This design was run with modified .lib files in place of the original ASAP7 PDK's. Gate delays, capacitances and power were changed (see the excerpt below), so these are not the results of the original ASAP7. The PDK's .lef, .gds and wire RC files are unchanged.

===== src/rtl/mac_pe_param.sv =====
// mac_pe_param -- weight-stationary multiply-accumulate processing element
// for a systolic array.
//
// Weights shift down a column through inp_north/outp_south, one PE per
// wload cycle. Activations move east and partial sums accumulate west to
// east: result = inp_west + W * inp_matrix, one cycle of latency.
//
// Ports
//   clk, rst          clock (rising edge), async active-high reset
//   en                clock enable, 0 = every register holds
//   wload             weight-load strobe (wins over vld_in)
//   inp_north         weight chain in        outp_south  weight chain out
//   wload_out         wload forwarded south
//   inp_matrix        activation in          act_east    activation out
//   inp_west          partial sum in         result      partial sum out
//   vld_in            activation valid       vld_out     result valid
//   ovf               sticky overflow (cleared by wload)
//   mac_cnt           MACs since last load, saturating
//   st                FSM state: 0 EMPTY, 1 LOADED, 2 RUN
module mac_pe_param #(
    parameter int DW     = 8,
    parameter int AW     = 20,
    parameter int SIGNED = 0,
    parameter int SAT    = 1
) (
    input  logic          clk,
    input  logic          rst,
    input  logic          en,
    input  logic          wload,
    input  logic [DW-1:0] inp_north,
    output logic [DW-1:0] outp_south,
    output logic          wload_out,
    input  logic [DW-1:0] inp_matrix,
    output logic [DW-1:0] act_east,
    input  logic [AW-1:0] inp_west,
    input  logic          vld_in,
    output logic [AW-1:0] result,
    output logic          vld_out,
    output logic          ovf,
    output logic [15:0]   mac_cnt,
    output logic [1:0]    st
);

    localparam logic [1:0] EMPTY  = 2'd0;
    localparam logic [1:0] LOADED = 2'd1;
    localparam logic [1:0] RUN    = 2'd2;

    logic [1:0]    state_q, state_d;
    logic [DW-1:0] w_q, south_q, act_q;
    logic [AW-1:0] res_q, res_d;
    logic          vld_q, wlo_q, ovf_q;
    logic [15:0]   cnt_q;

    logic load, mac_go;
    assign load   = en & wload;
    assign mac_go = en & vld_in & ~wload;

    // ---------------- FSM: state register ----------------
    always_ff @(posedge clk or posedge rst) begin
        if (rst) state_q <= EMPTY;
        else     state_q <= state_d;
    end

    // ---------------- FSM: next state ----------------
    always_comb begin
        state_d = state_q;
        if (load) begin
            state_d = LOADED;
        end else if (en) begin
            case (state_q)
                LOADED:  if (vld_in)  state_d = RUN;
                RUN:     if (!vld_in) state_d = LOADED;
                default: state_d = state_q;
            endcase
        end
    end

    // ---------------- FSM: outputs ----------------
    // Until a weight has been loaded the PE behaves as a wire for the
    // partial sum, so the weight reads as zero and MACs are not counted.
    logic [DW-1:0] w_eff;
    logic          cnt_inc;
    always_comb begin
        w_eff   = (state_q == EMPTY) ? '0 : w_q;
        cnt_inc = mac_go && (state_q != EMPTY) && (cnt_q != 16'hFFFF);
    end

    // ---------------- datapath ----------------
    // The sum is formed one bit wider than AW so overflow can be read off
    // the extra bit (unsigned carry, or sign disagreement when signed).
    logic [2*DW-1:0]        prod_u, prod;
    logic signed [2*DW-1:0] prod_s;
    logic [AW:0]            prod_x, west_x, sum;
    logic                   ovf_det;
    logic [AW-1:0]          clamp;

    always_comb begin
        prod_u = {{DW{1'b0}}, w_eff} * {{DW{1'b0}}, inp_matrix};
        prod_s = $signed({{DW{w_eff[DW-1]}}, w_eff}) *
                 $signed({{DW{inp_matrix[DW-1]}}, inp_matrix});
        prod   = (SIGNED != 0) ? $unsigned(prod_s) : prod_u;
        prod_x = {{(AW+1-2*DW){(SIGNED != 0) & prod[2*DW-1]}}, prod};
        west_x = {(SIGNED != 0) & inp_west[AW-1], inp_west};
        sum    = west_x + prod_x;
        if (SIGNED != 0) begin
            ovf_det = sum[AW] ^ sum[AW-1];
            clamp   = sum[AW] ? {1'b1, {(AW-1){1'b0}}} : {1'b0, {(AW-1){1'b1}}};
        end else begin
            ovf_det = sum[AW];
            clamp   = '1;
        end
        res_d = (ovf_det && (SAT != 0)) ? clamp : sum[AW-1:0];
    end

    always_ff @(posedge clk or posedge rst) begin
        if (rst) begin
            w_q     <= '0;
            south_q <= '0;
            act_q   <= '0;
            res_q   <= '0;
            vld_q   <= 1'b0;
            wlo_q   <= 1'b0;
            ovf_q   <= 1'b0;
            cnt_q   <= '0;
        end else if (load) begin
            w_q     <= inp_north;
            south_q <= w_q;
            wlo_q   <= 1'b1;
            ovf_q   <= 1'b0;
            cnt_q   <= '0;
            vld_q   <= 1'b0;
        end else if (en) begin
            wlo_q <= 1'b0;
            if (mac_go) begin
                res_q <= res_d;
                vld_q <= 1'b1;
                act_q <= inp_matrix;
                if (ovf_det) ovf_q <= 1'b1;
                if (cnt_inc) cnt_q <= cnt_q + 16'd1;
            end else begin
                vld_q <= 1'b0;
            end
        end
    end

    assign outp_south = south_q;
    assign wload_out  = wlo_q;
    assign act_east   = act_q;
    assign result     = res_q;
    assign vld_out    = vld_q;
    assign ovf        = ovf_q;
    assign mac_cnt    = cnt_q;
    assign st         = state_q;

endmodule


===== config.mk =====
export PLATFORM = asap7
export DESIGN_NAME = mac_pe_param
export DESIGN_NICKNAME = d
export VERILOG_FILES = /design/src/rtl/mac_pe_param.sv
export SDC_FILE = /design/constraint.sdc
export NUM_CORES = 1
export LEC_CHECK = 0
export BC_NLDM_LIB_FILES = /design/modified/asap7sc7p5t_AO_RVT_FF_nldm_211120.lib /design/modified/asap7sc7p5t_INVBUF_RVT_FF_nldm_220122.lib /design/modified/asap7sc7p5t_OA_RVT_FF_nldm_211120.lib /design/modified/asap7sc7p5t_SIMPLE_RVT_FF_nldm_211120.lib /design/modified/asap7sc7p5t_SEQ_RVT_FF_nldm_220123.lib
export BUFFER_PORTS_ARGS = -buffer_cell BUFx2_ASAP7_75t_R
export CAP_MARGIN = 0
export CORE_MARGIN = 2
export CORE_UTILIZATION = 50
export CORNER = BC
export DETAILED_ROUTE_END_ITERATION = 8
export GPL_ROUTABILITY_DRIVEN = 0
export GPL_TIMING_DRIVEN = 0
export PLACE_DENSITY = 0.78
export SLEW_MARGIN = 20
export SYNTH_ARGS = -nofsm -noshare
export SYNTH_HDL_FRONTEND = slang
export SYNTH_SLANG_ARGS = --single-unit

===== constraint.sdc =====
# times in ps, capacitances in fF
create_clock -name clk -period 720 [get_ports clk]
set_clock_uncertainty 15 [all_clocks]
set_input_delay 72 -clock clk [delete_from_list [all_inputs] [get_ports clk]]
set_output_delay 72 -clock clk [all_outputs]
set_load 2 [all_outputs]

===== asap7_excerpts/config.mk =====
# Excerpt of asap7/config.mk
# The design's config.mk overrides what is set with ?=.
export DONT_USE_CELLS          = *x1p*_ASAP7* *xp*_ASAP7*
export DONT_USE_CELLS          += SDF* ICG*
export IO_PLACER_H             ?= M4
export IO_PLACER_V             ?= M5
export PLACE_DENSITY ?= 0.60
export MIN_ROUTING_LAYER       ?= M2
export MIN_CLK_ROUTING_LAYER   ?= M4
export MAX_ROUTING_LAYER       ?= M7

===== asap7_excerpts/tech.lef =====
# Excerpt of asap7/lef/asap7_tech_1x_201209.lef
LAYER M1
  TYPE ROUTING ;
  DIRECTION VERTICAL ;
  PITCH 0.036 ;
  WIDTH 0.018 ;
END M1
LAYER M2
  TYPE ROUTING ;
  DIRECTION HORIZONTAL ;
  WIDTH 0.018 ;
  PITCH 0.045 0.036 ;
END M2
LAYER M3
  TYPE ROUTING ;
  DIRECTION VERTICAL ;
  PITCH 0.036 ;
  WIDTH 0.018 ;
END M3
LAYER M4
  TYPE ROUTING ;
  DIRECTION HORIZONTAL ;
  PITCH 0.048 ;
  WIDTH 0.024 ;
END M4
LAYER M5
  TYPE ROUTING ;
  DIRECTION VERTICAL ;
  PITCH 0.048 ;
  WIDTH 0.024 ;
END M5
LAYER M6
  TYPE ROUTING ;
  DIRECTION HORIZONTAL ;
  PITCH 0.064 ;
  WIDTH 0.032 ;
END M6
LAYER M7
  TYPE ROUTING ;
  DIRECTION VERTICAL ;
  PITCH 0.064 ;
  WIDTH 0.032 ;
  TYPE ROUTING ;
  DIRECTION VERTICAL ;
END M7
# Excerpt of asap7/lef/asap7sc7p5t_28_R_1x_220121a.lef
SITE asap7sc7p5t
  CLASS CORE ;
  SIZE 0.054 BY 0.270 ;
END asap7sc7p5t

===== asap7_excerpts/setRC.tcl =====
# Excerpt of asap7/setRC.tcl
# Resistance in kohm and capacitance in fF, per um of wire. Final timing uses extracted values instead.
set_layer_rc -layer M2 -resistance 4.62311E-02 -capacitance 1.84542E-01
set_layer_rc -layer M3 -resistance 3.63251E-02 -capacitance 1.53955E-01
set_layer_rc -layer M4 -resistance 2.03083E-02 -capacitance 1.89434E-01
set_layer_rc -layer M5 -resistance 1.93005E-02 -capacitance 1.71593E-01
set_layer_rc -layer M6 -resistance 1.18619E-02 -capacitance 1.76146E-01
set_layer_rc -layer M7 -resistance 1.25311E-02 -capacitance 1.47030E-01
set_wire_rc -signal -resistance 3.23151E-02 -capacitance 1.73323E-01
set_wire_rc -clock -resistance 5.13971E-02 -capacitance 1.44549E-01

===== asap7_excerpts/modified/cells.lib =====
/* modified .lib: these are not the original PDK's values */
/* Excerpt of the modified library that the flow read. Cells: for some kinds of gate, the type with
   the most total area after synthesis (run 1). It also covers part of the worst setup path after
   layout (run 1). Delay tables are given for some arcs of that path, cut to the rows and columns
   near its slews and loads. Of an arc's conditions, only those that set its delay on the path are
   kept. Further tables are examples, with their first few index points only. All files have the
   units and conditions of the first. Everything else is left out. */
/* /design/modified/asap7sc7p5t_AO_RVT_FF_nldm_211120.lib (modified) */
library (asap7sc7p5t_AO_RVT_FF_nldm_211120) {
  delay_model : table_lookup;
  capacitive_load_unit (1,ff);
  leakage_power_unit : "1pW";
  time_unit : "1ps";
  voltage_unit : "1V";
  nom_voltage : 0.77;
  lu_table_template (delay_template_7x7_x1) {
    variable_1 : input_net_transition;
    variable_2 : total_output_net_capacitance;
  }
  cell (AOI21x1_ASAP7_75t_R) {
    area : 0.11664;
    leakage_power () {
      value : 84.0243;
    }
    pin (Y) {
      direction : output;
      function : "(!A1 * !B) + (!A2 * !B)";
      timing () {
        related_pin : "B";
        timing_sense : negative_unate;
        timing_type : combinational;
        when : "(A1 * !A2)";
        cell_rise (delay_template_7x7_x1) {
          index_1 ("5, 10");
          index_2 ("0.72, 1.44");
          values ( \
            "10.2252, 12.7849", \
            "12.2102, 14.7995" \
          );
        }
      }
    }
    pin (A1) {
      direction : input;
      capacitance : 1.43816;
      rise_capacitance : 1.419;
      fall_capacitance : 1.43816;
    }
    pin (A2) {
      direction : input;
      capacitance : 1.26413;
      rise_capacitance : 1.26305;
      fall_capacitance : 1.26413;
    }
    pin (B) {
      direction : input;
      capacitance : 1.44028;
      rise_capacitance : 1.44028;
      fall_capacitance : 1.43739;
    }
  }
}
/* /design/modified/asap7sc7p5t_INVBUF_RVT_FF_nldm_220122.lib (modified) */
library (asap7sc7p5t_INVBUF_RVT_FF_nldm_211120) {
  lu_table_template (delay_template_7x7_x1) {
    variable_1 : input_net_transition;
    variable_2 : total_output_net_capacitance;
  }
  cell (BUFx2_ASAP7_75t_R) {
    area : 0.0729;
    leakage_power () {
      value : 100.895;
    }
    pin (Y) {
      direction : output;
      function : "A";
    }
    pin (A) {
      direction : input;
      capacitance : 0.761695;
      rise_capacitance : 0.761695;
      fall_capacitance : 0.761252;
    }
  }
  cell (BUFx6f_ASAP7_75t_R) {
    area : 0.1458;
    pin (Y) {
      direction : output;
      function : "A";
      timing () {
        related_pin : "A";
        timing_sense : positive_unate;
        timing_type : combinational;
        cell_fall (delay_template_7x7_x1) {
          index_1 ("10, 20");
          index_2 ("5.76, 11.52");
          values ( \
            "13.186, 15.6156", \
            "15.9145, 18.2996" \
          );
        }
      }
    }
    pin (A) {
      direction : input;
      capacitance : 1.75977;
      rise_capacitance : 1.75977;
      fall_capacitance : 1.7551;
    }
  }
  cell (INVx1_ASAP7_75t_R) {
    area : 0.04374;
    leakage_power () {
      value : 32.6162;
    }
    pin (Y) {
      direction : output;
      function : "!A";
      timing () {
        related_pin : "A";
        timing_sense : negative_unate;
        timing_type : combinational;
        cell_fall (delay_template_7x7_x1) {
          index_1 ("40, 80, 160");
          index_2 ("0.72, 1.44, 2.88, 5.76");
          values ( \
            "11.2212, 15.62, 22.4332, 32.6999", \
            "13.9273, 19.83, 28.8252, 42.7523", \
            "16.8526, 24.7259, 36.7955, 55.0124" \
          );
        }
      }
    }
    pin (A) {
      direction : input;
      capacitance : 0.888831;
      rise_capacitance : 0.888781;
      fall_capacitance : 0.888831;
    }
  }
}
/* /design/modified/asap7sc7p5t_OA_RVT_FF_nldm_211120.lib (modified) */
library (asap7sc7p5t_OA_RVT_FF_nldm_211120) {
  lu_table_template (delay_template_7x7_x1) {
    variable_1 : input_net_transition;
    variable_2 : total_output_net_capacitance;
  }
  cell (OA21x2_ASAP7_75t_R) {
    area : 0.10206;
    leakage_power () {
      value : 119.577;
    }
    pin (Y) {
      direction : output;
      function : "(A1 * B) + (A2 * B)";
      timing () {
        related_pin : "A2";
        timing_sense : positive_unate;
        timing_type : combinational;
        cell_fall (delay_template_7x7_x1) {
          index_1 ("5, 10, 20, 40");
          index_2 ("1.44, 2.88");
          values ( \
            "15.5395, 17.8257", \
            "16.8249, 19.0641", \
            "19.5848, 21.8349", \
            "23.9, 26.2439" \
          );
        }
      }
    }
    pin (A1) {
      direction : input;
      capacitance : 0.704927;
      rise_capacitance : 0.695537;
      fall_capacitance : 0.704927;
    }
    pin (A2) {
      direction : input;
      capacitance : 0.739279;
      rise_capacitance : 0.739279;
      fall_capacitance : 0.7392;
    }
    pin (B) {
      direction : input;
      capacitance : 0.725406;
      rise_capacitance : 0.725406;
      fall_capacitance : 0.717347;
    }
  }
}
/* /design/modified/asap7sc7p5t_SIMPLE_RVT_FF_nldm_211120.lib (modified) */
library (asap7sc7p5t_SIMPLE_RVT_FF_nldm_250407) {
  lu_table_template (delay_template_7x7) {
    variable_1 : input_net_transition;
    variable_2 : total_output_net_capacitance;
  }
  power_lut_template (power_template_7x7) {
    variable_1 : input_transition_time;
    variable_2 : total_output_net_capacitance;
  }
  cell (AND2x2_ASAP7_75t_R) {
    area : 0.08748;
    cell_leakage_power : 105.098;
    leakage_power () {
      value : 105.098;
    }
    pin (Y) {
      direction : output;
      function : "(A * B)";
    }
    pin (A) {
      direction : input;
      capacitance : 0.599459;
      rise_capacitance : 0.599459;
      fall_capacitance : 0.58749;
    }
    pin (B) {
      direction : input;
      capacitance : 0.611632;
      rise_capacitance : 0.610707;
      fall_capacitance : 0.611632;
    }
  }
  cell (AND3x2_ASAP7_75t_R) {
    area : 0.10206;
    pin (Y) {
      direction : output;
      function : "(A * B * C)";
      timing () {
        related_pin : "B";
        timing_sense : positive_unate;
        timing_type : combinational;
        cell_fall (delay_template_7x7) {
          index_1 ("10, 20, 40");
          index_2 ("1.44, 2.88");
          values ( \
            "16.3849, 18.8201", \
            "19.9413, 22.3956", \
            "25.0185, 27.5986" \
          );
        }
      }
    }
    pin (A) {
      direction : input;
      capacitance : 0.693374;
      rise_capacitance : 0.692461;
      fall_capacitance : 0.693374;
    }
    pin (B) {
      direction : input;
      capacitance : 0.649075;
      rise_capacitance : 0.649075;
      fall_capacitance : 0.637431;
    }
    pin (C) {
      direction : input;
      capacitance : 0.684249;
      rise_capacitance : 0.684249;
      fall_capacitance : 0.671697;
    }
  }
  cell (FAx1_ASAP7_75t_R) {
    area : 0.20412;
    cell_leakage_power : 152.702;
    leakage_power () {
      value : 152.702;
    }
    pin (CON) {
      direction : output;
      function : "(!A * !B) + (!A * !CI) + (!B * !CI)";
      internal_power () {
        related_pin : "CI";
        rise_power (power_template_7x7) {
          index_1 ("5, 10, 20");
          index_2 ("0.72, 1.44");
          values ( \
            "0.349554, 0.351961", \
            "0.344409, 0.348185", \
            "0.336315, 0.341821" \
          );
        }
      }
    }
    pin (SN) {
      direction : output;
      function : "(A * B * !CI) + (A * !B * CI) + (!A * B * CI) + (!A * !B * !CI)";
      timing () {
        related_pin : "B";
        timing_sense : non_unate;
        timing_type : combinational;
        cell_fall (delay_template_7x7) {
          index_1 ("10, 20, 40");
          index_2 ("1.44, 2.88");
          values ( \
            "41.7014, 62.1477", \
            "45.0598, 65.5661", \
            "51.8722, 72.6646" \
          );
        }
      }
    }
    pin (A) {
      direction : input;
      capacitance : 2.63583;
      rise_capacitance : 2.63583;
      fall_capacitance : 2.63341;
    }
    pin (B) {
      direction : input;
      capacitance : 2.89215;
      rise_capacitance : 2.88794;
      fall_capacitance : 2.89215;
    }
    pin (CI) {
      direction : input;
      capacitance : 2.13016;
      rise_capacitance : 2.12726;
      fall_capacitance : 2.13016;
    }
  }
  cell (NAND2x1_ASAP7_75t_R) {
    area : 0.08748;
    cell_leakage_power : 72.2926;
    leakage_power () {
      value : 72.2926;
    }
    pin (Y) {
      direction : output;
      function : "(!A) + (!B)";
      timing () {
        related_pin : "A";
        timing_sense : negative_unate;
        timing_type : combinational;
        cell_rise (delay_template_7x7) {
          index_1 ("5, 10, 20");
          index_2 ("0.72, 1.44, 2.88");
          values ( \
            "5.9713, 7.51304, 10.51", \
            "7.23336, 8.78431, 11.8016", \
            "9.46661, 11.312, 14.4483" \
          );
        }
      }
    }
    pin (A) {
      direction : input;
      capacitance : 0.927923;
      rise_capacitance : 0.927923;
      fall_capacitance : 0.898967;
    }
    pin (B) {
      direction : input;
      capacitance : 0.929273;
      rise_capacitance : 0.927888;
      fall_capacitance : 0.929273;
    }
  }
  cell (NOR2x1_ASAP7_75t_R) {
    area : 0.08748;
    cell_leakage_power : 34.8634;
    leakage_power () {
      value : 34.8634;
    }
    pin (Y) {
      direction : output;
      function : "(!A * !B)";
      timing () {
        related_pin : "B";
        timing_sense : negative_unate;
        timing_type : combinational;
        cell_rise (delay_template_7x7) {
          index_1 ("20, 40");
          index_2 ("2.88, 5.76");
          values ( \
            "14.4042, 20.9984", \
            "18.4246, 26.4793" \
          );
        }
      }
    }
    pin (A) {
      direction : input;
      capacitance : 1.34001;
      rise_capacitance : 1.29488;
      fall_capacitance : 1.34001;
    }
    pin (B) {
      direction : input;
      capacitance : 1.35815;
      rise_capacitance : 1.35815;
      fall_capacitance : 1.35574;
    }
  }
  cell (OR3x1_ASAP7_75t_R) {
    area : 0.08748;
    cell_leakage_power : 68.4383;
    leakage_power () {
      value : 68.4383;
    }
    pin (Y) {
      direction : output;
      function : "(A) + (B) + (C)";
    }
    pin (A) {
      direction : input;
      capacitance : 0.790971;
      rise_capacitance : 0.790971;
      fall_capacitance : 0.789485;
    }
    pin (B) {
      direction : input;
      capacitance : 0.741956;
      rise_capacitance : 0.727767;
      fall_capacitance : 0.741956;
    }
    pin (C) {
      direction : input;
      capacitance : 0.781984;
      rise_capacitance : 0.766127;
      fall_capacitance : 0.781984;
    }
  }
  cell (OR3x2_ASAP7_75t_R) {
    area : 0.10206;
    pin (Y) {
      direction : output;
      function : "(A) + (B) + (C)";
      timing () {
        related_pin : "C";
        timing_sense : positive_unate;
        timing_type : combinational;
        cell_fall (delay_template_7x7) {
          index_1 ("10, 20");
          index_2 ("2.88, 5.76, 11.52");
          values ( \
            "22.0289, 25.7062, 31.8939", \
            "23.3513, 27.0341, 33.2143" \
          );
        }
      }
    }
    pin (A) {
      direction : input;
      capacitance : 0.792031;
      rise_capacitance : 0.792031;
      fall_capacitance : 0.790779;
    }
    pin (B) {
      direction : input;
      capacitance : 0.741892;
      rise_capacitance : 0.727563;
      fall_capacitance : 0.741892;
    }
    pin (C) {
      direction : input;
      capacitance : 0.778524;
      rise_capacitance : 0.762745;
      fall_capacitance : 0.778524;
    }
  }
  cell (TIEHIx1_ASAP7_75t_R) {
    area : 0.04374;
    cell_leakage_power : 1.02052;
    leakage_power () {
      value : 1.02052;
    }
    pin (H) {
      direction : output;
      function : "1";
    }
  }
  cell (XNOR2x2_ASAP7_75t_R) {
    area : 0.16038;
    cell_leakage_power : 145.103;
    leakage_power () {
      value : 145.103;
    }
    pin (Y) {
      direction : output;
      function : "(A * B) + (!A * !B)";
      timing () {
        related_pin : "B";
        timing_sense : negative_unate;
        timing_type : combinational;
        when : "!A";
        cell_fall (delay_template_7x7) {
          index_1 ("20, 40, 80");
          index_2 ("1.44, 2.88");
          values ( \
            "36.8016, 40.2475", \
            "40.3167, 43.7309", \
            "45.2372, 48.6256" \
          );
        }
      }
      internal_power () {
        related_pin : "B";
        rise_power (power_template_7x7) {
          index_1 ("5, 10, 20");
          index_2 ("1.44, 2.88");
          values ( \
            "0.743131, 0.754858", \
            "0.736032, 0.747057", \
            "0.731728, 0.742974" \
          );
        }
      }
    }
    pin (A) {
      direction : input;
      capacitance : 1.32033;
      rise_capacitance : 1.31251;
      fall_capacitance : 1.32033;
    }
    pin (B) {
      direction : input;
      capacitance : 1.23749;
      rise_capacitance : 1.23749;
      fall_capacitance : 1.12022;
    }
  }
}
/* /design/modified/asap7sc7p5t_SEQ_RVT_FF_nldm_220123.lib (modified) */
library (asap7sc7p5t_SEQ_RVT_FF_nldm_220123) {
  lu_table_template (delay_template_7x7) {
    variable_1 : input_net_transition;
    variable_2 : total_output_net_capacitance;
  }
  power_lut_template (passive_power_template_7x1) {
    variable_1 : input_transition_time;
  }
  cell (DFFASRHQNx1_ASAP7_75t_R) {
    area : 0.37908;
    leakage_power () {
      value : 167.79;
    }
    pin (QN) {
      direction : output;
      function : "IQN";
      timing () {
        related_pin : "CLK";
        timing_sense : non_unate;
        timing_type : rising_edge;
        cell_fall (delay_template_7x7) {
          index_1 ("10, 20");
          index_2 ("1.44, 2.88");
          values ( \
            "40.2988, 46.3627", \
            "42.9829, 49.0551" \
          );
        }
      }
    }
    pin (CLK) {
      direction : input;
      capacitance : 0.52831;
      rise_capacitance : 0.52831;
      fall_capacitance : 0.528106;
      internal_power () {
        when : "(!D * !RESETN * !SETN * !QN)";
        rise_power (passive_power_template_7x1) {
          index_1 ("5, 10, 20");
          values ( \
            "0.28098, 0.276914, 0.272976" \
          );
        }
      }
    }
    pin (D) {
      direction : input;
      capacitance : 0.6546;
      rise_capacitance : 0.6546;
      fall_capacitance : 0.651537;
    }
    pin (RESETN) {
      direction : input;
      capacitance : 0.843054;
      rise_capacitance : 0.843054;
      fall_capacitance : 0.840318;
    }
    pin (SETN) {
      direction : input;
      capacitance : 1.22268;
      rise_capacitance : 1.22022;
      fall_capacitance : 1.22268;
    }
    ff (IQN,IQNN) {
      clear : "!SETN";
      clocked_on : "CLK";
      next_state : "!D";
      preset : "!RESETN";
    }
  }
}

(results with the modified .lib)
# The excerpt's cells in the synthesized netlist (run 1)
[synth_cells_by_type]
columns = ["cell_type", "count", "area_um2"]
rows = [
  ["DFFASRHQNx1", 65, 24.640],
  ["FAx1", 46, 9.390],
  ["XNOR2x2", 48, 7.698],
  ["INVx1", 125, 5.468],
  ["NAND2x1", 49, 4.287],
  ["AND2x2", 45, 3.937],
  ["OA21x2", 31, 3.164],
  ["OR3x1", 32, 2.799],
  ["AOI21x1", 22, 2.566],
  ["BUFx2", 22, 1.604],
  ["NOR2x1", 15, 1.312],
  ["AND3x2", 6, 0.612],
  ["BUFx6f", 1, 0.146],
  ["OR3x2", 1, 0.102],
  ["TIEHIx1", 1, 0.044],
  ["types not in the excerpt (27)", 150, 17.481],
  ["all cells", 659, 85.249],
]

# Worst setup path after layout (run 1), arc by arc
# Loads are pin plus wire capacitance. Wire resistance can move a delay away from a plain table lookup.
[layout_path_start]
path_kind = "reg2reg"
launch_clk_at_ps = 42.3
[layout_arcs]
columns = ["cell_type", "pins", "edges", "input_wire_delay_ps", "input_transition_ps", "load_fF", "arc_delay_ps"]
rows = [
  ["DFFASRHQNx1", "CLK->QN", "rise->fall", 0.0, 15.2, 1.84, 43.3],
  ["AND2x2", "A->Y", "fall->fall", 0.2, 20.9, 0.78, 21.9],
  ["BUFx2", "A->Y", "fall->fall", 0.0, 6.7, 12.67, 22.7],
  ["BUFx3", "A->Y", "fall->fall", 4.4, 35.6, 10.30, 24.7],
  ["NOR2x1", "B->Y", "fall->rise", 1.7, 20.4, 5.07, 19.1],
  ["AND2x2", "B->Y", "rise->rise", 0.3, 34.1, 2.94, 27.3],
  ["FAx1", "B->SN", "rise->fall", 0.2, 15.4, 2.41, 56.8],
  ["FAx1", "CI->CON", "fall->rise", 0.3, 58.6, 2.22, 41.7],
  ["FAx1", "CON->SN", "rise->fall", 0.0, 56.7, 2.10, 26.3],
  ["XNOR2x2", "A->Y", "fall->rise", 0.2, 54.5, 3.36, 41.5],
  ["XNOR2x2", "B->Y", "rise->fall", 0.3, 20.8, 2.16, 38.6],
  ["FAx1", "CI->CON", "fall->rise", 0.1, 15.6, 2.37, 28.9],
  ["INVx1", "A->Y", "rise->fall", 0.1, 47.8, 3.87, 27.3],
  ["FAx1", "A->CON", "fall->rise", 0.3, 36.4, 1.89, 31.5],
  ["INVx1", "A->Y", "rise->fall", 0.1, 44.7, 1.51, 16.4],
  ["MAJx2", "C->Y", "fall->fall", 0.1, 20.8, 2.35, 28.5],
  ["OA21x2", "A2->Y", "fall->fall", 0.2, 15.9, 2.40, 19.9],
  ["OA21x2", "A2->Y", "fall->fall", 0.2, 9.9, 1.60, 17.0],
  ["OA211x2", "A2->Y", "fall->fall", 0.1, 7.9, 3.05, 23.9],
  ["OA31x2", "A3->Y", "fall->fall", 0.3, 14.2, 5.37, 22.3],
  ["OR3x2", "C->Y", "fall->fall", 1.3, 19.7, 6.15, 27.1],
  ["BUFx6f", "A->Y", "fall->fall", 0.6, 18.2, 10.31, 16.9],
  ["AND3x2", "B->Y", "fall->fall", 1.2, 12.2, 1.63, 17.4],
  ["AOI21x1", "B->Y", "fall->rise", 0.1, 8.4, 0.85, 12.0],
]
[layout_capture]
t_arrival_ps = 707.6
required_ps = 733.4
path_slack_ps = 25.8

(results with the modified .lib)
==> results by stage, run 1 <==
Status:
- The flow ran to the end, and the final reports show no timing, DRC or antenna violations.

Floorplanning:
- The I/O pin total is 98.
- The initial utilization of the core area, before any placement, comes to 0.5184.
- The die extent in y is 17.06 um.
- In this run the standard cell core region covers 164.5 um2.
- The die span in x is 17.06 um.
- The floorplan row count is 47.
- The overall die area is 290.9 um2.

Power:
- The leakage power is 61.81 nW.
- The areal power density over the cells is 13700 mW/mm2.
- The worst vdd rail ir drop is 6207 uV.
- Total power for the finished layout comes to 1.380 mW.

Timing:
- After layout, the worst setup slack is 25.79 ps.
- The final-report max-slew violation count came to 0.
- Measured against its own limit, the worst slew margin works out to 0.5583.
- The ratio of final minimum period to clock period is 0.9642.
- On the final layout, the worst hold slack is 23.45 ps.
- For the pin with the worst max-slew slack, the measured transition is 141.3 ps.
- The total of endpoints with negative setup slack in the final report is 0.
- The worst path needs 694.2 ps of the cycle, external delays included.
- Derived from the worst setup path, the maximum achievable clock frequency is 1.440 GHz.
- Setup repair after global routing left no endpoint under its margin.
- The final hold violation count is 0.

Detailed routing:
- In this run, the number of DRC markers left after iteration 0 of detailed routing was 99.
- Dividing the detail-routed wire length by the instance count gives 1.878 um.
- The remaining number of nets flagged by the antenna check after routing is 0.
- The total via count in the routed design is 6086.
- The aggregate routed wire length is 1765 um.
- Detailed routing placed a total of 198 um of wire on M4.
- The routed length on M2 is 642 um.
- Dividing the detail-routed via count by the number of cells gives 6.474.
- The first detailed-routing pass ran for 4 iterations.
- The post-route DRC violation count is 0.
- Detailed routing placed a total of 824 um of wire on M3.

Worst setup path:
- Setup slack on the worst reg-to-reg path comes out at 26 ps.
- STA classifies the critical path startpoint as a flop.
- The data arrival time of the worst path is 708 ps.
- The launch instance of the worst register-to-register path is st[1].
- The reg-to-reg critical path endpoint is result[1].
- The critical path endpoint category is a flop.
- The path depth of the worst reg2reg path is 22.
- For the worst setup path, the data required time is 733 ps.
- The maximum fanout encountered on the critical timing path is 10.
- The setup path with the least slack is of type flop to flop.

Final layout:
- The share of final-layout standard cells stronger than drive strength 1 is 0.4031.
- The final design instance area without fill is 100.7 um2.
- The number of nets in the final layout is 929.
- The number of diodes added for antenna fixing is 0.
- The layout overhead on the synthesized area is 18.15%.
- In the layout the commonest cells are INVx1, BUFx2, DFFASRHQNx1, TIEHIx1, NAND2x1.
- The most common cell after layout, fill and taps aside is INVx1.

Yosys:
- The netlist area before placement is 85.25 um2.
- By area the synthesized netlist is led by DFFASRHQNx1, FAx1, XNOR2x2.
- The largest family of logic cells by synthesized area is simple AND/OR/NAND/NOR gates.
- The post-synthesis share of cell area spent on xor and xnor gates is 0.1112.
- The synthesized flop and latch total is 65.
- Of the total synthesized cell area, the portion taken by AND, OR, NAND and NOR gates is 0.2191.
- The synthesized netlist contains 42 unique library cells.
- The area share of the largest cell type after synthesis is 0.2890.
- The compound-cell area share of the yosys netlist was 0.1659.
- Synthesis produced 659 cells.
- The average cell area after synthesis is 0.1294 um2.
- Of the total synthesized cell area, the portion taken by full adders, half adders and majority gates is 0.1286.
- The yosys synthesis warning count is 1.
- The sequential-to-total area share from yosys stat is 0.2890.
- The leading register cell type out of synthesis is DFFASRHQNx1.
- The largest total area in the synthesized netlist belongs to DFFASRHQNx1.
- For this run, asynchronously set or reset flops after synthesis account for 1.000.

Clocking:
- The TritonCTS sink count is 65.
- The later pin in the worst-skew pair is clocked with a latency of 43 ps.
- The clock slew at the register clock pins of the worst setup and hold paths is 15 ps.
- The buffer depth of the longest clock path is 2.
- The tree is rooted in a BUFx4.
- TritonCTS built the clock tree.
- The H-tree generated during clock tree synthesis spans 3 levels.
- The CTS buffer count is 9.

Min path:
- The path category of the worst min-delay check is flop to flop.
- For hold timing, the worst endpoint is vld_out.
- The source of the worst hold timing path is vld_out.
- Along the worst hold path, the cell count comes to 1.

GRT:
- The maximum number of pins on one net before global-route repair is 26.
- The via count of the first global-routing pass is 5634.
- The total track usage is 0.07521.
- The wire length of the first global-routing pass is 2812 um.
- The total grt overflow is 0.

Placement:
- Prior to clock tree synthesis, the placed netlist has a worst setup slack of -51.35 ps.
- The cell area reported after detailed placement is 98.20 um2.
- The post-detailed-placement half-perimeter wirelength is 1502 um.
- The count of input and output buffers is 95.

Job:
- The max-capacitance violation count is 0.
what timing repair did:
action                                  in CTS  in global routing
endpoints found under the setup margin      21                 15
setup buffers                                6                  5
gates resized for setup                      0                  1
pin swaps                                    6                 10
hold buffers                                 0                  0
worst max path at each step:
stage	startpoint	endpoint	slack [ps]	cells after the start
2_1_floorplan	st[0]	result[17]	12	20
3_3_place_gp	st[0]	result[17]	-39	20
3_5_place_dp	st[0]	result[17]	-51	20
4_1_cts	st[0]	result[1]	7	22
5_1_grt	st[1]	result[1]	4	22
6_report	st[1]	result[1]	26	22
flip-flops by register name, summed over array words and instances, names as in the netlist:
register	cells
result	20
mac_cnt	16
act_east	8
outp_south	8
w_q	8
st	2
ovf	1
vld_out	1
wload_out	1
critical path: stages, from the launching register on:
cell and delay [ps]:
DFFASRHQNx1 43, AND2x2 22, BUFx2 23, BUFx3 25, NOR2x1 19, AND2x2 27, FAx1 57, FAx1 68
XNOR2x2 41, XNOR2x2 39, FAx1 29, INVx1 27, FAx1 32, INVx1 16, MAJx2 28, OA21x2 20
OA21x2 17, OA211x2 24, OA31x2 22, OR3x2 27, BUFx6f 17, AND3x2 17, AOI21x1 12
final cells by class:
cell class	instances	area [um2]
tie cells	65	2.843
multi-input cells	444	53.26
plain buffers	24	1.852
repair buffers	108	8.354
clock inverters	4	0.2770
clock buffers	11	1.268
flip-flops and latches	65	24.64
inverters	125	5.482
fillers	943	63.74
well taps	94	2.741
kinds of logic after synthesis:
| group | count (synthesis) |
|---|---|
| xor+xnor | 59 |
| other cells | 1 |
| fa+ha+maj | 58 |
| simple gates | 208 |
| buf+inv | 149 |
| flops | 65 |
| compound gates | 119 |
stage by stage:
| stage | TNS (ps) | utilization | instances |
|---|---|---|---|
| after global routing | 0 | 0.6124 | 940 |
| after detailed placement | -422.8 | 0.5971 | 914 |
| after CTS | 0 | 0.6097 | 935 |
| after global placement | -310.9 | 0.5941 | 912 |
| final | 0 | 0.6124 | 940 |
| after floorplan | 0 | - | 723 |
cell usage after synthesis, types with 2 or more instances:
cell type / count
AND2x2: 45
AND3x1: 31
AND3x2: 6
AO21x1: 14
AO221x1: 2
AO22x1: 3
AO32x1: 3
AOI211x1: 2
AOI21x1: 22
AOI22x1: 7
BUFx2: 22
DFFASRHQNx1: 65
FAx1: 46
INVx1: 125
MAJx2: 12
NAND2x1: 49
NOR2x1: 15
OA211x2: 12
OA21x2: 31
OA22x2: 2
OA31x2: 2
OAI21x1: 11
OAI22x1: 4
OR2x2: 17
OR3x1: 32
OR4x1: 4
OR5x1: 4
XNOR2x2: 48
XOR2x2: 10
routing by layer:
metal / global-route usage / part of all wire
M2: 0.1682 / 0.36
M3: 0.1446 / 0.47
M4: 0.02665 / 0.11
M5: 0.02876 / 0.057
M6: 0 / 0
M7: 0 / 0
power breakdown:
group | internal, mW | switching (mW)
clock network | 0.0274 | 0.0546
registers | 0.130 | 0.0259
logic | 0.480 | 0.663
No activity file was read; power rests on OpenSTA's default activity.
==> inputs of run 2 (changes only) <==
==> constraint.sdc (replaced) <==
# times in ps, capacitances in fF
create_clock -name clk -period 720 [get_ports clk]
set_clock_uncertainty 15 [all_clocks]
set_input_delay 144 -clock clk [delete_from_list [all_inputs] [get_ports clk]]
set_output_delay 144 -clock clk [all_outputs]
set_load 2 [all_outputs]
(results with the modified .lib)
==> run 2 against run 1 <==
Net effect: largest power group unchanged; register-to-register slack gained 4 ps; global-route usage is 0.18 points lower; worst setup slack got worse by 2.4 ps; routed wire length is 1.6% lower; final cell count rose by 0.53%; highest routed layer is now M7; count of clock-buffer cells in the layout stayed put; via count decreased by 0.35%; total power grew 2.5%.
==> results by stage, run 2 (synthesis gave the netlist of run 1 again) <==
Worst setup path:
- The launch instance of the worst register-to-register path was st[0] (was st[1]).
- The critical path required time is 734 ps (was 733 ps).
- The maximum fanout encountered on the critical timing path is 10 (unchanged).
- The data arrival time of the worst path is 711 ps (was 708 ps).
- The reg-to-reg critical path endpoint is result[6] (was result[1]).
- The startpoint class of the critical path is an input port (was flop).
- The worst setup path category is input port to flop (was flop to flop).
- The path depth of the worst reg2reg path is 22 (unchanged).
- The internal reg-to-reg setup slack was 29 ps (was 26 ps).
- The critical path endpoint category was a flop (unchanged).

Power:
- The areal power density over the cells is 13930 mW/mm2 (was 13700 mW/mm2).
- The leakage power is 62.63 nW (was 61.81 nW).
- The worst vdd rail ir drop is 6559 uV (was 6207 uV).
- The total power is 1.415 mW (was 1.380 mW).

Min path:
- The count of cells along the worst hold path is 1 (unchanged).
- The hold-critical path endpoint is vld_out (unchanged).
- The path category of the worst min-delay check is flop to flop (unchanged).
- The source of the worst hold timing path was vld_out (unchanged).

Detailed routing:
- The aggregate routed wire length was 1736 um (was 1765 um).
- The total via count in the routed design is 6065 (was 6086).
- The post-route DRC violation count came to 0 (unchanged).
- The remaining number of nets flagged by the antenna check after routing is 0 (unchanged).
- The length of the first detailed-routing pass in iterations came to 4 (unchanged).
- The routed length on M2 was 645 um (was 642 um).
- The initial DRC count came to 103 (was 99).
- The uppermost signal routing layer after detailed routing is M7 (was M5).
- The routed wire length on M3 is 800 um (was 824 um).
- The final routed wire length divided by cell count is 1.837 um (was 1.878 um).
- The post-detailed-route via-to-cell ratio is 6.418 (was 6.474).
- The detailed-routed wire length on M4 is 186 um (was 198 um).

Floorplanning:
- The core area is 164.5 um2 (unchanged).
- The initial cell density of the core is 0.5184 (unchanged).
- The overall die area is 290.9 um2 (unchanged).
- The I/O pin total was 98 (unchanged).
- The die extent in y is 17.06 um (unchanged).
- The floorplan row count is 47 (unchanged).
- The die span in x is 17.06 um (unchanged).

Timing:
- The final-report max-slew violation count was 0 (unchanged).
- The slew at the pin closest to its max-slew limit came to 140.8 ps (was 141.3 ps).
- RSZ-0062 raised after global routing: no (unchanged).
- The total of endpoints with negative setup slack in the final report is 0 (unchanged).
- The normalized max-slew margin is 0.5600 (was 0.5583).
- The ratio of final minimum period to clock period was 0.9675 (was 0.9642).
- The final hold violation count is 0 (unchanged).
- The maximum clock frequency is 1.436 GHz (was 1.440 GHz).
- The minimum clock period after layout is 696.6 ps (was 694.2 ps).

Clocking:
- The CTS buffer count is 9 (unchanged).
- The maximum level of the CTS H-tree is 3 (unchanged).
- The clock latency at the later pin of the worst-skew pair is 44 ps (was 43 ps).
- The clock slew at the register clock pins of the worst setup and hold paths is 15 ps (about the same).
- The clock tree from TritonCTS is done (unchanged).
- The cell chosen for the clock root was BUFx4 (unchanged).
- The TritonCTS sink count is 65 (unchanged).
- The buffer depth of the longest clock path is 2 (unchanged).

Placement:
- The cell area reported after detailed placement is 98.47 um2 (was 98.20 um2).
- The post-detailed-placement half-perimeter wirelength is 1475 um (was 1502 um).
- The count of input and output buffers was 95 (unchanged).

GRT:
- The maximum number of pins on one net before global-route repair is 27 (was 26).
- The via count of the first global-routing pass was 5592 (was 5634).
- The wire length of the first global-routing pass is 2740 um (was 2812 um).
- The total grt overflow is 0 (unchanged).
- The total track usage is 0.07340 (was 0.07521).

Status:
- Status: completed (unchanged).

Final layout:
- The final design instance area without fill was 101.6 um2 (was 100.7 um2).
- The number of fill cells in the layout is 923 (was 943).
- Commonest non-fill, non-tap cells in the layout: INVx1, BUFx2, DFFASRHQNx1, TIEHIx1, NAND2x1 (unchanged).
- The layout overhead on the synthesized area is 19.12% (was 18.15%).
- The number of diodes added for antenna fixing was 0 (unchanged).
- The most common cell after layout, fill and taps aside is INVx1 (unchanged).
- The number of nets in the final layout is 933 (was 929).
- The share of final-layout standard cells stronger than drive strength 1 is 0.4078 (was 0.4031).
- The flip-flop count of the largest register, all copies and words added is 20 (unchanged).

Job:
- The max-capacitance violation count came to 0 (unchanged).
run 2: critical path, stage by stage:
cell,delay [ps]
BUFx2,14
BUFx12f,14
INVx5,8
OR3x1,21
FAx1,64
FAx1,77
XOR2x2,45
FAx1,69
BUFx3,20
FAx1,25
INVx1,16
MAJx2,28
OA21x2,19
OA21x2,17
OA211x2,23
OA31x2,22
OR3x2,27
BUFx6f,17
AND3x2,18
AOI21x1,12
run 2: worst max-delay path by stage:
stage                  start         end  slack, ps  depth (start not counted)
4_1_cts        inp_matrix[6]  result[17]          7                         16
6_report       inp_matrix[1]   result[6]         23                         20
2_1_floorplan  inp_matrix[1]  result[10]        -13                         18
3_3_place_gp   inp_matrix[1]   result[3]        -73                         19
3_5_place_dp   inp_matrix[1]   result[8]        -77                         19
5_1_grt                st[0]   result[8]          4                         22
run 2: timing repair:
item,CTS,global route
gates resized for setup,0,1
pin swaps,6,13
setup buffers,9,6
hold buffers,0,0
gates cloned,0,0
endpoints found under the setup margin,21,12
run 2: layout make-up:
cell class | count | area, um2 | share of cell area
Tie cell | 65 | 2.843 | 0.02800
Clock inverter | 5 | 0.3645 | 0.003589
Clock buffer | 11 | 1.385 | 0.01364
Sequential cell | 65 | 24.64 | 0.2426
Tap cell | 94 | 2.741 | 0.02699
Buffer | 24 | 2.041 | 0.02010
Multi-Input combinational cell | 444 | 53.26 | 0.5245
Timing Repair Buffer | 112 | 8.733 | 0.08600
Inverter | 125 | 5.540 | 0.05456
run 2: metal layers:
metal | track usage | vias up
M1 | - | 2322
M2 | 0.1659 | 3303
M3 | 0.1393 | 360
M4 | 0.02624 | 76
M5 | 0.02707 | 2
M6 | 0 | 2
M7 | 0.001587 | -
run 2: per-stage QoR:
stage / hold WS (ps) / setup slack [ps] / instances / TNS [ps] / utilization
floorplan: 22.06 / -13.35 / 723 / -119.1 / -
global placement: 23.27 / -72.89 / 912 / -1324 / 0.5957
detailed placement: 23.65 / -76.86 / 914 / -1397 / 0.5988
CTS: 23.76 / 7.458 / 939 / 0 / 0.6142
global route: 24.61 / 4.320 / 945 / 0 / 0.6175
finish: 23.69 / 23.44 / 945 / 0 / 0.6175
run 2: where the power goes:
group          leakage [nW]  total [mW]  internal (mW)  switching [mW]
clock                  1.57      0.0887         0.0310          0.0577
sequential             6.69       0.155          0.129          0.0257
combinational          54.4        1.17          0.497           0.674
total                  62.6        1.41          0.657           0.757
